**config.mk**
```make
export PLATFORM = ihp-sg13g2
export DESIGN_NAME = sflash_target
export DESIGN_NICKNAME = d
export VERILOG_FILES = /design/src/rtl/sflash_target.sv
export SDC_FILE = /design/constraint.sdc
export NUM_CORES = 1
export LEC_CHECK = 0
export BUFFER_PORTS_ARGS = -buffer_cell sg13g2_buf_1
export CAP_MARGIN = 5
export CORE_MARGIN = 24
export CORE_UTILIZATION = 35
export CTS_BUF_LIST = sg13g2_buf_8
export DETAILED_ROUTE_END_ITERATION = 16
export HOLD_SLACK_MARGIN = 0.12
export SLEW_MARGIN = 20
export SYNTH_ARGS = -nofsm -noshare
export SYNTH_HDL_FRONTEND = slang
export SYNTH_SLANG_ARGS = --single-unit
```
**constraint.sdc**
```tcl
create_clock -name clk -period 2.45 [get_ports clk]
set_input_delay 0.245 -clock clk [delete_from_list [all_inputs] [get_ports clk]]
set_output_delay 0.245 -clock clk [all_outputs]
set_load 0.1 [all_outputs]
```
**src/rtl/sflash_target.sv**
```systemverilog
// SPI/dual/quad flash-style target: synchronizes the SPI pins into clk, shifts bytes
// in and out per lane mode, and hands bytes to/from the core via a one-entry tx register.
module sflash_target #(
  parameter int unsigned SYNC_STAGES = 2
) (
  input  logic       clk,
  input  logic       rst,
  input  logic       sclk,
  input  logic       cs_n,
  input  logic [3:0] io_di,
  output logic [3:0] io_do,
  output logic [3:0] io_oe,
  input  logic [1:0] lanes,
  input  logic       dir,
  input  logic [7:0] tx_data,
  input  logic       tx_valid,
  output logic       tx_ready,
  output logic [7:0] rx_data,
  output logic       rx_valid,
  output logic       sof,
  output logic       eof,
  output logic       underrun
);

  typedef enum logic {ST_IDLE, ST_ACTIVE} state_t;
  typedef enum logic [1:0] {M_SINGLE = 2'b00, M_DUAL = 2'b01, M_QUAD = 2'b10} mode_t;

  state_t state_q, state_d;

  logic [SYNC_STAGES-1:0] sclk_sync_q, cs_sync_q, settle_q;
  logic [3:0]             io_sync_q [SYNC_STAGES];

  logic       sclk_prev_q, cs_prev_q, armed_q, armed_d;
  mode_t      mode_q, mode_d, load_mode;
  logic [3:0] cnt_q, cnt_d;
  logic [7:0] tx_sh_q, tx_sh_d, rx_sh_q, rx_sh_d, rx_nxt;
  logic [7:0] hold_q, hold_d, rx_data_q, rx_data_d;
  logic       hold_full_q, hold_full_d, rx_valid_q, rx_valid_d, underrun_q, underrun_d;

  logic       sclk_s, cs_s;
  logic [3:0] io_s;
  logic       sclk_rise, sclk_fall, start, stop, active_run, boundary, load, handshake;
  logic       byte_fresh, rx_en;

  function automatic logic [3:0] full_cnt(input mode_t m);
    case (m)
      M_DUAL:  return 4'd4;
      M_QUAD:  return 4'd2;
      default: return 4'd8;
    endcase
  endfunction

  always_ff @(posedge clk) begin
    if (rst) begin
      sclk_sync_q <= '1;
      cs_sync_q   <= '1;
      settle_q    <= '0;
      for (int unsigned i = 0; i < SYNC_STAGES; i++) io_sync_q[i] <= '0;
    end else begin
      sclk_sync_q <= {sclk_sync_q[SYNC_STAGES-2:0], sclk};
      cs_sync_q   <= {cs_sync_q[SYNC_STAGES-2:0], cs_n};
      settle_q    <= {settle_q[SYNC_STAGES-2:0], 1'b1};
      io_sync_q[0] <= io_di;
      for (int unsigned i = 1; i < SYNC_STAGES; i++) io_sync_q[i] <= io_sync_q[i-1];
    end
  end

  assign sclk_s = sclk_sync_q[SYNC_STAGES-1];
  assign cs_s   = cs_sync_q[SYNC_STAGES-1];
  assign io_s   = io_sync_q[SYNC_STAGES-1];

  // sof needs cs_n seen high after the chain holds real samples, so a frame cut by reset stays dead
  assign armed_d    = armed_q | (settle_q[SYNC_STAGES-1] & cs_s);
  assign sclk_rise  = sclk_s & ~sclk_prev_q;
  assign sclk_fall  = ~sclk_s & sclk_prev_q;
  assign start      = (state_q == ST_IDLE) & ~cs_s & cs_prev_q & armed_q;
  assign stop       = (state_q == ST_ACTIVE) & cs_s & ~cs_prev_q;
  assign active_run = (state_q == ST_ACTIVE) & ~stop;
  assign boundary   = active_run & sclk_fall & (cnt_q == 4'd0);
  assign load       = start | boundary;
  assign handshake  = tx_valid & ~hold_full_q;
  assign load_mode  = (lanes == 2'b11) ? M_SINGLE : mode_t'(lanes);
  assign byte_fresh = (cnt_q == full_cnt(mode_q));
  assign rx_en      = (mode_q == M_SINGLE) | ~dir;

  always_ff @(posedge clk) begin
    if (rst) state_q <= ST_IDLE;
    else     state_q <= state_d;
  end

  always_comb begin
    state_d = state_q;
    case (state_q)
      ST_IDLE:   if (start) state_d = ST_ACTIVE;
      ST_ACTIVE: if (stop)  state_d = ST_IDLE;
      default:   state_d = ST_IDLE;
    endcase
  end

  always_comb begin
    case (mode_q)
      M_DUAL:  rx_nxt = {rx_sh_q[5:0], io_s[1:0]};
      M_QUAD:  rx_nxt = {rx_sh_q[3:0], io_s};
      default: rx_nxt = {rx_sh_q[6:0], io_s[0]};
    endcase
  end

  always_comb begin
    mode_d      = mode_q;
    cnt_d       = cnt_q;
    tx_sh_d     = tx_sh_q;
    rx_sh_d     = rx_sh_q;
    hold_d      = hold_q;
    hold_full_d = hold_full_q;
    rx_data_d   = rx_data_q;
    rx_valid_d  = 1'b0;
    underrun_d  = 1'b0;
    if (handshake) begin
      hold_d      = tx_data;
      hold_full_d = 1'b1;
    end
    if (load) begin
      mode_d  = load_mode;
      cnt_d   = full_cnt(load_mode);
      rx_sh_d = '0;
      // a byte arriving in the same cycle as the load goes straight to the shifter
      if (hold_full_q) begin
        tx_sh_d     = hold_q;
        hold_full_d = 1'b0;
      end else if (handshake) begin
        tx_sh_d     = tx_data;
        hold_full_d = 1'b0;
      end else begin
        tx_sh_d    = '1;
        underrun_d = 1'b1;
      end
    end else if (active_run && sclk_rise && cnt_q != 4'd0) begin
      cnt_d = cnt_q - 4'd1;
      if (rx_en) begin
        rx_sh_d = rx_nxt;
        if (cnt_q == 4'd1) begin
          rx_data_d  = rx_nxt;
          rx_valid_d = 1'b1;
        end
      end
    end else if (active_run && sclk_fall && !byte_fresh) begin
      case (mode_q)
        M_DUAL:  tx_sh_d = {tx_sh_q[5:0], 2'b00};
        M_QUAD:  tx_sh_d = {tx_sh_q[3:0], 4'b0000};
        default: tx_sh_d = {tx_sh_q[6:0], 1'b0};
      endcase
    end
    if (stop) tx_sh_d = '0;
  end

  always_ff @(posedge clk) begin
    if (rst) begin
      sclk_prev_q <= 1'b1;
      cs_prev_q   <= 1'b1;
      armed_q     <= 1'b0;
      mode_q      <= M_SINGLE;
      cnt_q       <= '0;
      tx_sh_q     <= '0;
      rx_sh_q     <= '0;
      hold_q      <= '0;
      hold_full_q <= 1'b0;
      rx_data_q   <= '0;
      rx_valid_q  <= 1'b0;
      underrun_q  <= 1'b0;
    end else begin
      sclk_prev_q <= sclk_s;
      cs_prev_q   <= cs_s;
      armed_q     <= armed_d;
      mode_q      <= mode_d;
      cnt_q       <= cnt_d;
      tx_sh_q     <= tx_sh_d;
      rx_sh_q     <= rx_sh_d;
      hold_q      <= hold_d;
      hold_full_q <= hold_full_d;
      rx_data_q   <= rx_data_d;
      rx_valid_q  <= rx_valid_d;
      underrun_q  <= underrun_d;
    end
  end

  always_comb begin
    io_do    = '0;
    io_oe    = '0;
    sof      = start;
    eof      = stop;
    tx_ready = ~hold_full_q;
    rx_data  = rx_data_q;
    rx_valid = rx_valid_q;
    underrun = underrun_q;
    if (state_q == ST_ACTIVE) begin
      case (mode_q)
        M_DUAL: begin
          io_do[1:0] = tx_sh_q[7:6];
          io_oe      = dir ? 4'b0011 : 4'b0000;
        end
        M_QUAD: begin
          io_do = tx_sh_q[7:4];
          io_oe = dir ? 4'b1111 : 4'b0000;
        end
        default: begin
          io_do[1] = tx_sh_q[7];
          io_oe    = 4'b0010;
        end
      endcase
    end
  end

endmodule

```
**ihp-sg13g2_excerpts/config.mk**
```make
# Some lines of ihp-sg13g2/config.mk
# The design's config.mk overrides what is set with ?=.
export DONT_USE_CELLS += \
sg13g2_lgcp_1 \
sg13g2_sighold \
sg13g2_slgcp_1 \
sg13g2_dfrbp_2
export CORE_MARGIN ?= 17.5
export PLACE_DENSITY ?= 0.65
export MIN_ROUTING_LAYER    ?= Metal2
export MAX_ROUTING_LAYER    ?= Metal5
```
**ihp-sg13g2_excerpts/tech.lef**
```lef
# Some lines of ihp-sg13g2/lef/sg13g2_tech.lef
LAYER Metal1
  TYPE ROUTING ;
  DIRECTION HORIZONTAL ;
  PITCH 0.42 ;
  WIDTH 0.16 ;
END Metal1
LAYER Metal2
  TYPE ROUTING ;
  DIRECTION VERTICAL ;
  PITCH 0.48 ;
  WIDTH 0.20 ;
END Metal2
LAYER Metal3
  TYPE ROUTING ;
  DIRECTION HORIZONTAL ;
  PITCH 0.42 ;
  WIDTH 0.20 ;
END Metal3
LAYER Metal4
  TYPE ROUTING ;
  DIRECTION VERTICAL ;
  PITCH 0.48 ;
  WIDTH 0.20 ;
END Metal4
LAYER Metal5
  TYPE ROUTING ;
  DIRECTION HORIZONTAL ;
  PITCH 0.42 ;
  WIDTH 0.20 ;
END Metal5
# Some lines of ihp-sg13g2/lef/sg13g2_stdcell.lef
SITE CoreSite
  CLASS CORE ;
  SIZE 0.48 BY 3.78 ;
END CoreSite
```
**ihp-sg13g2_excerpts/setRC.tcl**
```tcl
# Some lines of ihp-sg13g2/setRC.tcl
# kohm/um and pF/um, for estimates until the routed wires are extracted.
set_layer_rc -layer Metal2 -resistance 2.53519E-03 -capacitance 1.69121E-04
set_layer_rc -layer Metal3 -resistance 1.54329E-03 -capacitance 1.82832E-04
set_layer_rc -layer Metal4 -resistance 6.31424E-04 -capacitance 1.66454E-04
set_layer_rc -layer Metal5 -resistance 6.84051E-04 -capacitance 8.57431E-05
set_wire_rc -signal -resistance 2.07259E-03 -capacitance 1.73072E-04
set_wire_rc -clock -resistance 2.48603E-03 -capacitance 1.44812E-04
```
**ihp-sg13g2_excerpts/cells.lib**
```liberty
/* An excerpt, not the whole library; the values are those that the flow read. Cells: for some kinds
   of gate, the type with the most total area after synthesis (run 1). It also covers part of the
   worst setup path after synthesis (run 1). Some of that path's arcs have their delay table, in
   full. Other cells, attributes and tables are omitted. */
/* ihp-sg13g2/lib/sg13g2_stdcell_typ_1p20V_25C.lib */
library (sg13g2_stdcell_typ_1p20V_25C) {
  delay_model : table_lookup;
  capacitive_load_unit (1,pf);
  leakage_power_unit : "1pW";
  time_unit : "1ns";
  voltage_unit : "1V";
  nom_temperature : 25;
  nom_voltage : 1.2;
  operating_conditions (sg13g2_stdcell_typ_1p20V_25C) {
    process : 1;
    temperature : 25;
    voltage : 1.2;
  }
  lu_table_template (TIMING_DELAY_7x7ds1) {
    variable_1 : input_net_transition;
    variable_2 : total_output_net_capacitance;
  }
  cell (sg13g2_a21oi_1) {
    area : 9.072;
    cell_leakage_power : 114.477;
    pin (Y) {
      direction : "output";
      function : "!((A1*A2)+B1)";
    }
    pin (A1) {
      direction : "input";
      capacitance : 0.00301392;
    }
    pin (A2) {
      direction : "input";
      capacitance : 0.00304949;
    }
    pin (B1) {
      direction : "input";
      capacitance : 0.00287829;
    }
  }
  cell (sg13g2_buf_1) {
    area : 7.2576;
    pin (X) {
      direction : "output";
      function : "A";
      timing () {
        related_pin : "A";
        timing_sense : positive_unate;
        timing_type : combinational;
        cell_fall (TIMING_DELAY_7x7ds1) {
          index_1 ("0.0186, 0.0966, 0.174, 0.3294, 0.6408, 1.263, 2.5074");
          index_2 ("0.001, 0.0234, 0.039, 0.0648, 0.108, 0.18, 0.3");
          values ( \
            "0.0526983, 0.107891, 0.142774, 0.200168, 0.296146, 0.455843, 0.722237", \
            "0.0854813, 0.142136, 0.177085, 0.234525, 0.330515, 0.491617, 0.756459", \
            "0.105421, 0.163464, 0.198522, 0.256115, 0.352066, 0.511884, 0.778005", \
            "0.132725, 0.194589, 0.229552, 0.287209, 0.383192, 0.54323, 0.809102", \
            "0.16867, 0.237272, 0.27227, 0.32979, 0.425438, 0.585066, 0.851331", \
            "0.212305, 0.292907, 0.329177, 0.387075, 0.482603, 0.641712, 0.908017", \
            "0.262584, 0.362418, 0.402889, 0.463657, 0.559591, 0.719389, 0.985341" \
          );
        }
      }
    }
    pin (A) {
      direction : "input";
      capacitance : 0.00226339;
    }
  }
  cell (sg13g2_dfrbpq_1) {
    area : 48.9888;
    cell_leakage_power : 510.516;
    pin (Q) {
      direction : "output";
      function : "IQ";
      timing () {
        related_pin : "CLK";
        timing_sense : non_unate;
        timing_type : rising_edge;
        cell_fall (TIMING_DELAY_7x7ds1) {
          index_1 ("0.0186, 0.0966, 0.174, 0.3294, 0.6408, 1.263, 2.5074");
          index_2 ("0.001, 0.0234, 0.039, 0.0648, 0.108, 0.18, 0.3");
          values ( \
            "0.154285, 0.209118, 0.243731, 0.300859, 0.396453, 0.555453, 0.820278", \
            "0.191894, 0.246853, 0.281603, 0.338701, 0.434144, 0.593605, 0.857955", \
            "0.217177, 0.272107, 0.306819, 0.363899, 0.459339, 0.618299, 0.883161", \
            "0.253708, 0.308658, 0.343414, 0.400468, 0.495945, 0.654813, 0.919667", \
            "0.304544, 0.359502, 0.394272, 0.451322, 0.546755, 0.705678, 0.97054", \
            "0.373717, 0.428682, 0.463415, 0.520528, 0.615938, 0.774976, 1.03977", \
            "0.460282, 0.51517, 0.549932, 0.607023, 0.702482, 0.861511, 1.12629" \
          );
        }
      }
    }
    pin (CLK) {
      direction : "input";
      capacitance : 0.00276968;
    }
    pin (D) {
      direction : "input";
      capacitance : 0.00141962;
    }
    pin (RESET_B) {
      direction : "input";
      capacitance : 0.00508666;
    }
    ff (IQ,IQN) {
      clear : "RESET_B'";
      clocked_on : "CLK";
      next_state : "D";
    }
  }
  cell (sg13g2_nand2_1) {
    area : 7.2576;
    cell_leakage_power : 81.2456;
    pin (Y) {
      direction : "output";
      function : "!(A*B)";
    }
    pin (A) {
      direction : "input";
      capacitance : 0.00288593;
    }
    pin (B) {
      direction : "input";
      capacitance : 0.00297812;
    }
  }
  cell (sg13g2_nor2b_1) {
    area : 9.072;
    cell_leakage_power : 130.258;
    pin (Y) {
      direction : "output";
      function : "!(A+!B_N)";
    }
    pin (A) {
      direction : "input";
      capacitance : 0.00292348;
    }
    pin (B_N) {
      direction : "input";
      capacitance : 0.00226593;
    }
  }
}
```
[After elaboration in Yosys (flattened, before gate mapping)]
Memories as Yosys holds them, arrays and structs flattened.
Cells that the tools add are included.
Word-level totals
  output and inout port bits: 21
  RAM bits: 8
  flip-flop bits (word level): 50
  word-level logic and storage cells: 107
  memories: 1
Cells by class
  muxes and demuxes: 35
  bitwise logic cells: 28
  equality and inequality tests: 8
  reduce and logical (&&, ||, !) cells: 17
  add/sub/neg operators: 1
Memories
  io_sync_q: words 2, bits a word 4, rd ports 2, clocked after Yosys merged registers in 0, write ports 2, RTL line 31  | logic [3:0] io_sync_q [SYNC_STAGES];
Operator list (number)
  $mux W8: 5
  $pmux W8 S2: 2
  $mux W4: 7
  $pmux W4 S2: 3
  $mux W1: 13
  $and A1 B1 Y1: 12
  $not A1 Y1: 11
  $eq A2 B2 Y1 const B: 3
  $mux W2: 3
  $or A1 B1 Y1: 5
  $eq A2 B1 Y1 const B: 2
  $eq A4 B1 Y1 const B: 1
  $eq A4 B4 Y1: 1
  $logic_and A1 B1 Y1: 4
  $logic_not A4 Y1: 1
  $pmux W1 S2: 2
  $reduce_and A2 Y1: 2
  $reduce_and A4 Y1: 1
  $reduce_bool A2 Y1: 2
  $reduce_bool A4 Y1: 1
  $reduce_or A2 Y1: 2
  $reduce_or A4 Y1: 1
  $sub A4 B1 Y4 const B: 1
  $reduce_or A3 Y1: 1
  other kinds (3): 3

[Depth between registers and ports, before layout]
Gate-level depths: netlist (run 1).
  depth after elaboration: 9
  depth in mapped cells: 7
  depth with buffers taken out: 6

[Worst setup path before layout (run 1)]
OpenSTA, ideal clock, no wires.
  kind: register to output
  start point: register mode_q[0]
  end point: output port io_oe[3]
  required time: 2.205 ns
  slack: 0.228 ns
  data arrival time: 1.977 ns
  path buffers: 4
  cell stages (with the launch flop): 6
  path through: dfrbpq_1 buf_8 buf_8 buf_1 nor3_1 buf_1
On the way
  cells in the longest elaborated chain, start to end: 3
  elaborated cells on any way between the ends: 4
  classes of those cells: eq/ne (2); mux (2)
Ends and longest elaborated chain
  start: declaration: RTL line 34  | mode_t mode_q, mode_d, load_mode;
  start signal: assignment: RTL line 174  | mode_q <= mode_d;
  $eq A2 B2 Y1 or $eq A2 B1 Y1 (tied branches): RTL line 196  | case (mode_q)
  $pmux W4 S2 *: RTL line 196
  $mux W4 *: RTL line 195  | if (state_q == ST_ACTIVE) begin
  end: declaration: RTL line 12  | output logic [3:0] io_oe,
Every way passes the cells marked *; elsewhere a longest branch is shown, timed or not.

[Worst setup path in the final report (run 1)]
  start point: register mode_q[0]
  end point: output port io_oe[1]
The elaborated chain is that of the path after synthesis.

[Cells and area after synthesis (run 1), for the excerpt's cell types]
Cells by type
  dfrbpq_1: number 58, total area 2841.4 µm²
  nand2_1: number 52, total area 377.4 µm²
  a21oi_1: number 31, total area 281.2 µm²
  nor2b_1: number 22, total area 199.6 µm²
  buf_1: number 12, total area 87.1 µm²
  other types (31): number 189, total area 1930.0 µm²
  total: number 364, total area 5716.6 µm²

[Worst setup path after synthesis (run 1), arc by arc]
OpenSTA, ideal clock, no wires.
Start of the path
  kind: register to output
  clock arrival at the launching flip-flop: 0.0000 ns
Arc by arc
  dfrbpq_1: pins CLK to Q, transitions rise to fall, input slew 0.0000 ns, fanout 1, load 0.0084 pF, arc delay 0.1635 ns, arrival at the output 0.1635 ns
  buf_8: pins A to X, transitions fall to fall, input slew 0.0358 ns, fanout 7, load 0.0285 pF, arc delay 0.0810 ns, arrival at the output 0.2444 ns
  buf_8: pins A to X, transitions fall to fall, input slew 0.0268 ns, fanout 10, load 0.0331 pF, arc delay 0.0782 ns, arrival at the output 0.3227 ns
  buf_1: pins A to X, transitions fall to fall, input slew 0.0281 ns, fanout 10, load 0.0315 pF, arc delay 0.1301 ns, arrival at the output 0.4528 ns
  nor3_1: pins A to Y, transitions fall to rise, input slew 0.1038 ns, fanout 2, load 0.1023 pF, arc delay 0.9962 ns, arrival at the output 1.4490 ns
  buf_1: pins A to X, transitions rise to rise, input slew 1.2740 ns, fanout 1, load 0.1000 pF, arc delay 0.5276 ns, arrival at the output 1.9765 ns
End of the path
  data arrival time: 1.9765 ns
  required time: 2.2050 ns
  slack: 0.2285 ns

==> results.ini, run 1 <==
[status]
status=complete, but fails checks
violations=fanout limit

[clocking]
ctsLongestPathBuffers=2
clockRootBuffer=buf_8
htreeDepth=4
clk_latency_ns=0.22
cts_resized=0
cts_sinks=58
cts.clk_slew.worst_paths_ns=0.03
cts_made_buffers=17
cts-hold-fix-buffers=0
cts_setup_buffers=0
cts_tree=done

[timing]
finalHoldViolCount=0
drv_fanout=1
fmax_mhz=552
relSlewSlack_pct=82.2
fin_skew_ns=0.00366
post-route-period-util_pct=74.0
fin_setup_tns_ns=0
fin_crit_ns=1.81
setup_viol=0
grt_setup_unrepaired=false
slew_viol_final=0
worst_pin_slew_ns=0.445

[synthesis]
syn_avg_cell_area_um2=15.7
yosysWarnings=1
postSynthCellCount=364
ys_seq_elements=58
synth_cell_types=36
yosysSeqAreaShare_pct=49.7
netlist_area_um2=5720

[floorplanning]
fp.dieH_um=176
tapCellCount=0
rows=33
fp.dieW_um=176
io_pins=41
core_area_um2=15900
die_area_um2=30900
start_util_pct=35.9

[worst_hold_path]
min_from=io_di[2]
hold_class=in2reg

[global_route]
gr-usage-all-layers_pct=4.61
grt_pass1_vias=2776
grt_max_degree=17
grt_pass1_wl_um=16300
antenna_found_initial=0
overflow=0

[setup_path]
arrival_ns=1.57
worstSetupStartpoint=mode_q[0]$_SDFFE_PP0P_
path_cells=buf_2 > buf_1 > xnor2_1 > o21ai_1 > inv_1 > buf_1
crit_path_top_delay_cell=buf_1
critPathMaxFanout=8
required_ns=2.20
critical_path.startpoint_type=flop
r2r-start=mode_q[1]$_SDFFE_PP0P_
rrSetupSlack_ns=0.99
critPathKind=reg2out
cp_slowest_stage_delay_ns=0.34
path_common_cell=buf_1
end_kind=output port

[final_layout]
antenna_cells=0
fillers=993
layout_common_cells=buf_1, dfrbpq_1, tiehi
drive_above_1_share_pct=5.74
stdcell_area_um2=6800
area_growth_pct=18.9
layout_commonest_cell=buf_1
num-nets-final=504

[route]
drtPass1Iterations=4
wl_per_cell_um=20.6
antenna_left=0
drt-initial-drc-count=115
drc=0
vias_per_cell=5.51
vias=2687
wirelength_um=10000

[power_and_ir_drop]
power_density_nw_per_um2=321
static-leakage-power_nw=593
irDropWorstVdd_uv=3260

[placed_design]
gp_congestion=0.510
portBuffers=40
dpl_cell_area_um2=6370
hpwl_um=8130

[run]
maxCapViolations=0

-- final cells by class --
cell class | instances | area (µm²) | area share, %
Inverter | 21 | 116 | 1.71
Sequential cell | 58 | 2840 | 41.8
Timing Repair Buffer | 65 | 474 | 6.96
Multi-Input combinational cell | 263 | 2510 | 37.0
Clock inverter | 6 | 32.7 | 0.480
Tie cell | 58 | 421 | 6.19
Clock buffer | 17 | 401 | 5.90
-- synth_stat cells (all sizes together) --
| cell type | number | share of area [%] |
|---|---|---|
| nor3 | 17 | 2.7 |
| a21oi | 31 | 4.9 |
| or3 | 3 | 0.67 |
| nand3 | 12 | 1.9 |
| a21o | 4 | 0.89 |
| nand3b | 5 | 1.1 |
| o21ai | 21 | 3.3 |
| nand4 | 4 | 0.76 |
| dfrbpq | 58 | 50 |
| or4 | 2 | 0.51 |
| tiehi | 1 | 0.13 |
| and3 | 5 | 1.1 |
| xnor2 | 2 | 0.51 |
| nor4 | 3 | 0.76 |
| a22oi | 14 | 2.7 |
| inv | 21 | 2.0 |
| buf | 21 | 4.2 |
| mux2 | 7 | 2.3 |
| and4 | 5 | 1.3 |
| or2 | 11 | 1.8 |
| nor2 | 25 | 3.3 |
| nor2b | 23 | 3.7 |
| nand2b | 11 | 1.8 |
| nand2 | 54 | 7.0 |
| a221oi | 4 | 1.0 |
-- final timing paths --
path,endpoint,depth (start not counted)
min reg2reg,io_sync_q[0][4]$_SDFF_PP0_,1
max,io_oe[1],6
max reg2reg,tx_sh_q[2]$_SDFFE_PP0P_,6
min,io_sync_q[0][2]$_SDFF_PP0_,2
-- registers in the layout, indices dropped and copies added, names as in the netlist, 2 cells and up --
| name | flops |
|---|---|
| sclk_sync_q | 2 |
| rx_sh_q | 7 |
| rx_data | 8 |
| tx_sh_q | 8 |
| settle_q | 2 |
| mode_q | 2 |
| io_sync_q | 8 |
| cs_sync_q | 2 |
| cnt_q | 4 |
| hold_q | 8 |
-- metal layers --
layer	global-route usage, %	wire, µm	share of wire, %
Metal2	11.3	5330	53
Metal3	7.57	4530	45
Metal4	0	181	1.8
Metal5	0	0	0
-- power by group --
part / switching (mW) / internal, mW
combinational: 0.0612 / 0.0316
clock: 0.272 / 0.510
sequential: 0.00871 / 1.30
total: 0.342 / 1.84
-- logic make-up after synthesis --
| family | synth area share [%] |
|---|---|
| other cells | 0.127 |
| simple gates | 28.4 |
| buf+inv | 6.19 |
| flops | 49.7 |
| mux | 2.25 |
| compound gates | 12.8 |
| xor+xnor | 0.508 |
-- worst max-delay path: cells and delay by family (launching register included) --
family                    cells  cell delay (ns)
xor gates and xnor gates      1             0.33
DFF                           1             0.23
buffers and inverters         4             0.66
AOI/OAI and AO/OA             1             0.11
-- through the flow --
step | worst slack (ns) | instances | utilization (%) | total power [mW] | hold slack [ns]
2_1_floorplan | 0.228 | 421 | - | 1.38 | 0.246
3_3_place_gp | 0.909 | 465 | 40.0 | 1.41 | 0.251
3_5_place_dp | 0.853 | 465 | 40.0 | 1.41 | 0.251
4_1_cts | 0.613 | 488 | 42.7 | 2.20 | 0.152
5_1_grt | 0.493 | 488 | 42.7 | 2.26 | 0.145
6_report | 0.638 | 488 | 42.7 | 2.18 | 0.167
(Power assumes the default switching activity.)
==> run 2, diff against run 1 <==
--- a/config.mk
+++ b/config.mk
@@ -5,6 +5,7 @@
 export SDC_FILE = /design/constraint.sdc
 export NUM_CORES = 1
 export LEC_CHECK = 0
+export ABC_AREA = 1
 export BUFFER_PORTS_ARGS = -buffer_cell sg13g2_buf_1
 export CAP_MARGIN = 5
 export CORE_MARGIN = 24
==> constraint.sdc (replaced) <==
create_clock -name clk -period 1.6 [get_ports clk]
set_input_delay 0.16 -clock clk [delete_from_list [all_inputs] [get_ports clk]]
set_output_delay 0.16 -clock clk [all_outputs]
set_load 0.1 [all_outputs]
==> run 2 against run 1 <==
Compared with the run above:
- the run still ends with fanout limit unresolved
- die area is 6.1% lower
- clock-buffer cell count stayed put
- wire length is 6.4% lower
- synthesized cell count is 5.8% lower
- sequential share of layout area is 1.3 points higher
- global-route usage is 0.26 points higher
- clock skew is 0.0034 ns higher
- via count is 8.1% lower
- critical path depth is 1 higher
- largest power group unchanged
- cell count is 2.0% lower
==> results.ini, run 2 <==
[placed_design]
dpl_cell_area_um2=6040
gp_congestion=0.497
hpwl_um=7450
portBuffers=40

[timing]
worst_pin_slew_ns=0.441
fmax_mhz=704
fin_setup_tns_ns=0
finalHoldViolCount=0
slew_viol_final=0
post-route-period-util_pct=88.8
drv_fanout=1
fin_crit_ns=1.42
grt_setup_unrepaired=false
fin_skew_ns=0.00703
relSlewSlack_pct=82.4
setup_viol=0

[global_route]
grt_pass1_wl_um=15600
overflow=0
gr-usage-all-layers_pct=4.87
grt_max_degree=17
antenna_found_initial=0
grt_pass1_vias=2586

[setup_path]
r2r-start=state_q$_SDFF_PP0_
r2r_end=tx_sh_q[1]$_SDFFE_PP0P_
reg2reg_depth=9
required_ns=1.44
arrival_ns=1.26
end_kind=output port
critical_path.startpoint_type=flop
critPathMaxFanout=8
rrSetupSlack_ns=0.28
critPathKind=reg2out

[synthesis]
synth.top_cell.area_share_pct=54.2
synth_most_common_cell=dfrbpq_1
synth_cell_types=24
yosys-top-cells-area=dfrbpq_1, nand2_1, o21ai_1
synth_common_cells=dfrbpq_1, nand2_1, o21ai_1
postSynthCellCount=343
yosysWarnings=1
syn_avg_cell_area_um2=15.3
ys.flop_type=dfrbpq_1
yosysSeqAreaShare_pct=54.2
synth_top_area_cell=dfrbpq_1
ys_seq_elements=58
netlist_area_um2=5240

[route]
antenna_left=0
wirelength_um=9390
vias_per_cell=5.17
drtPass1Iterations=4
wl_per_cell_um=19.6
drt-initial-drc-count=138
drc=0
vias=2470

[power_and_ir_drop]
p_seq_share_pct=59.4
p_switching_mw=0.543
clkPwrFrac_pct=36.0
swShare_pct=16.1
power_density_nw_per_um2=513
totalPowerFinal_mw=3.38
p_int_mw=2.84
irDropWorstVdd_uv=11800
static-leakage-power_nw=508
pwr-share-comb_pct=4.5

[final_layout]
area_growth_pct=25.7
stdcell_area_um2=6590
drive_above_1_share_pct=8.79
layout_common_cells=dfrbpq_1, tiehi, buf_1
num-nets-final=494
antenna_cells=0

[status]
violations=fanout limit
status=complete, but fails checks

[floorplanning]
io_pins=41
rows=31
tapCellCount=0
start_util_pct=36.7
fp.dieH_um=170
die_area_um2=29000
fp.dieW_um=170
core_area_um2=14300

[worst_hold_path]
holdPathEnd=hold_q[0]$_SDFFE_PP0P_
min_from=tx_data[0]
hold_class=in2reg
min_path_cells=3

[clocking]
clk_latency_ns=0.23
cts_setup_buffers=0
cts_tree=done
ctsLongestPathBuffers=2
cts-hold-fix-buffers=7
htreeDepth=4
cts_made_buffers=17
clockRootBuffer=buf_8
cts.clk_slew.worst_paths_ns=0.03
cts_sinks=58
cts_resized=0

[run]
maxCapViolations=0

[run 2: changes by cell type after synthesis, moves of 6 or more]
cell / change
a22oi_1: -12
nand2_2: +6
or2_1: -10
nor3_1: -9
nand3_1: +7
mux2_1: -6
o21ai_1: +16
inv_1: +15
[run 2: routing by layer]
metal | vias up | wire length (µm) | global-route usage, %
Metal5 | - | 0 | 0
Metal4 | 0 | 229 | 0
Metal3 | 42 | 4320 | 7.81
Metal2 | 1045 | 4840 | 12.1
Metal1 | 1383 | - | -
[run 2: area by class of cell]
| cell class | instances | area, µm² |
|---|---|---|
| Sequential cell | 58 | 2840 |
| Inverter | 37 | 205 |
| Timing Repair Buffer | 67 | 581 |
| Multi-Input combinational cell | 235 | 2110 |
| Tie cell | 58 | 421 |
| Fill cell | 891 | 7700 |
| Clock inverter | 6 | 32.7 |
| Clock buffer | 17 | 401 |
[run 2: worst max-delay path by stage]
stage                                 startpoint                       to  slack [ns]  cells after the start
after floorplan           mode_q[0]$_SDFFE_PP0P_                 io_oe[3]        0.07                      6
after global placement        state_q$_SDFF_PP0_  tx_sh_q[1]$_SDFFE_PP0P_        0.34                      9
after detailed placement      state_q$_SDFF_PP0_  tx_sh_q[1]$_SDFFE_PP0P_        0.29                      9
after CTS                 mode_q[1]$_SDFFE_PP0P_                 io_oe[0]        0.15                      7
after global routing      mode_q[1]$_SDFFE_PP0P_                 io_oe[0]        0.02                      7
final                     mode_q[1]$_SDFFE_PP0P_                 io_oe[0]        0.18                      7
[run 2: power by group through the flow]
stage,registers (mW),logic [mW],clock network (mW)
CTS,2.01,0.153,1.24
global placement,2.02,0.140,0
global route,2.01,0.175,1.31
finish,2.01,0.153,1.22
floorplan,2.02,0.104,0
detailed placement,2.03,0.142,0
[run 2: kinds of logic after synthesis]
family | count (synthesis) | synth area share, %
flip-flops | 58 | 54.2
AND/OR/NAND/NOR | 157 | 25.1
buffers and inverters | 49 | 5.78
other | 1 | 0.139
XOR/XNOR | 4 | 1.11
AO/OA/AOI/OAI | 74 | 13.6
[run 2: worst max-delay path: stages (launching register included)]
cell	delay [ns]
dfrbpq_1	0.20
inv_1	0.06
nand2_1	0.13
nand2_2	0.10
inv_1	0.09
buf_1	0.17
nor3_2	0.10
buf_4	0.19
[run 2: per-stage QoR]
stage / util [%] / hold slack, ns / worst slack (ns) / std cells
final: 46.1 / 0.171 / 0.179 / 478
after global routing: 46.1 / 0.173 / 0.0219 / 478
after CTS: 46.1 / 0.164 / 0.145 / 478
after detailed placement: 42.3 / 0.248 / 0.292 / 448
after global placement: 42.3 / 0.247 / 0.340 / 448
after floorplan: - / 0.221 / 0.0713 / 400
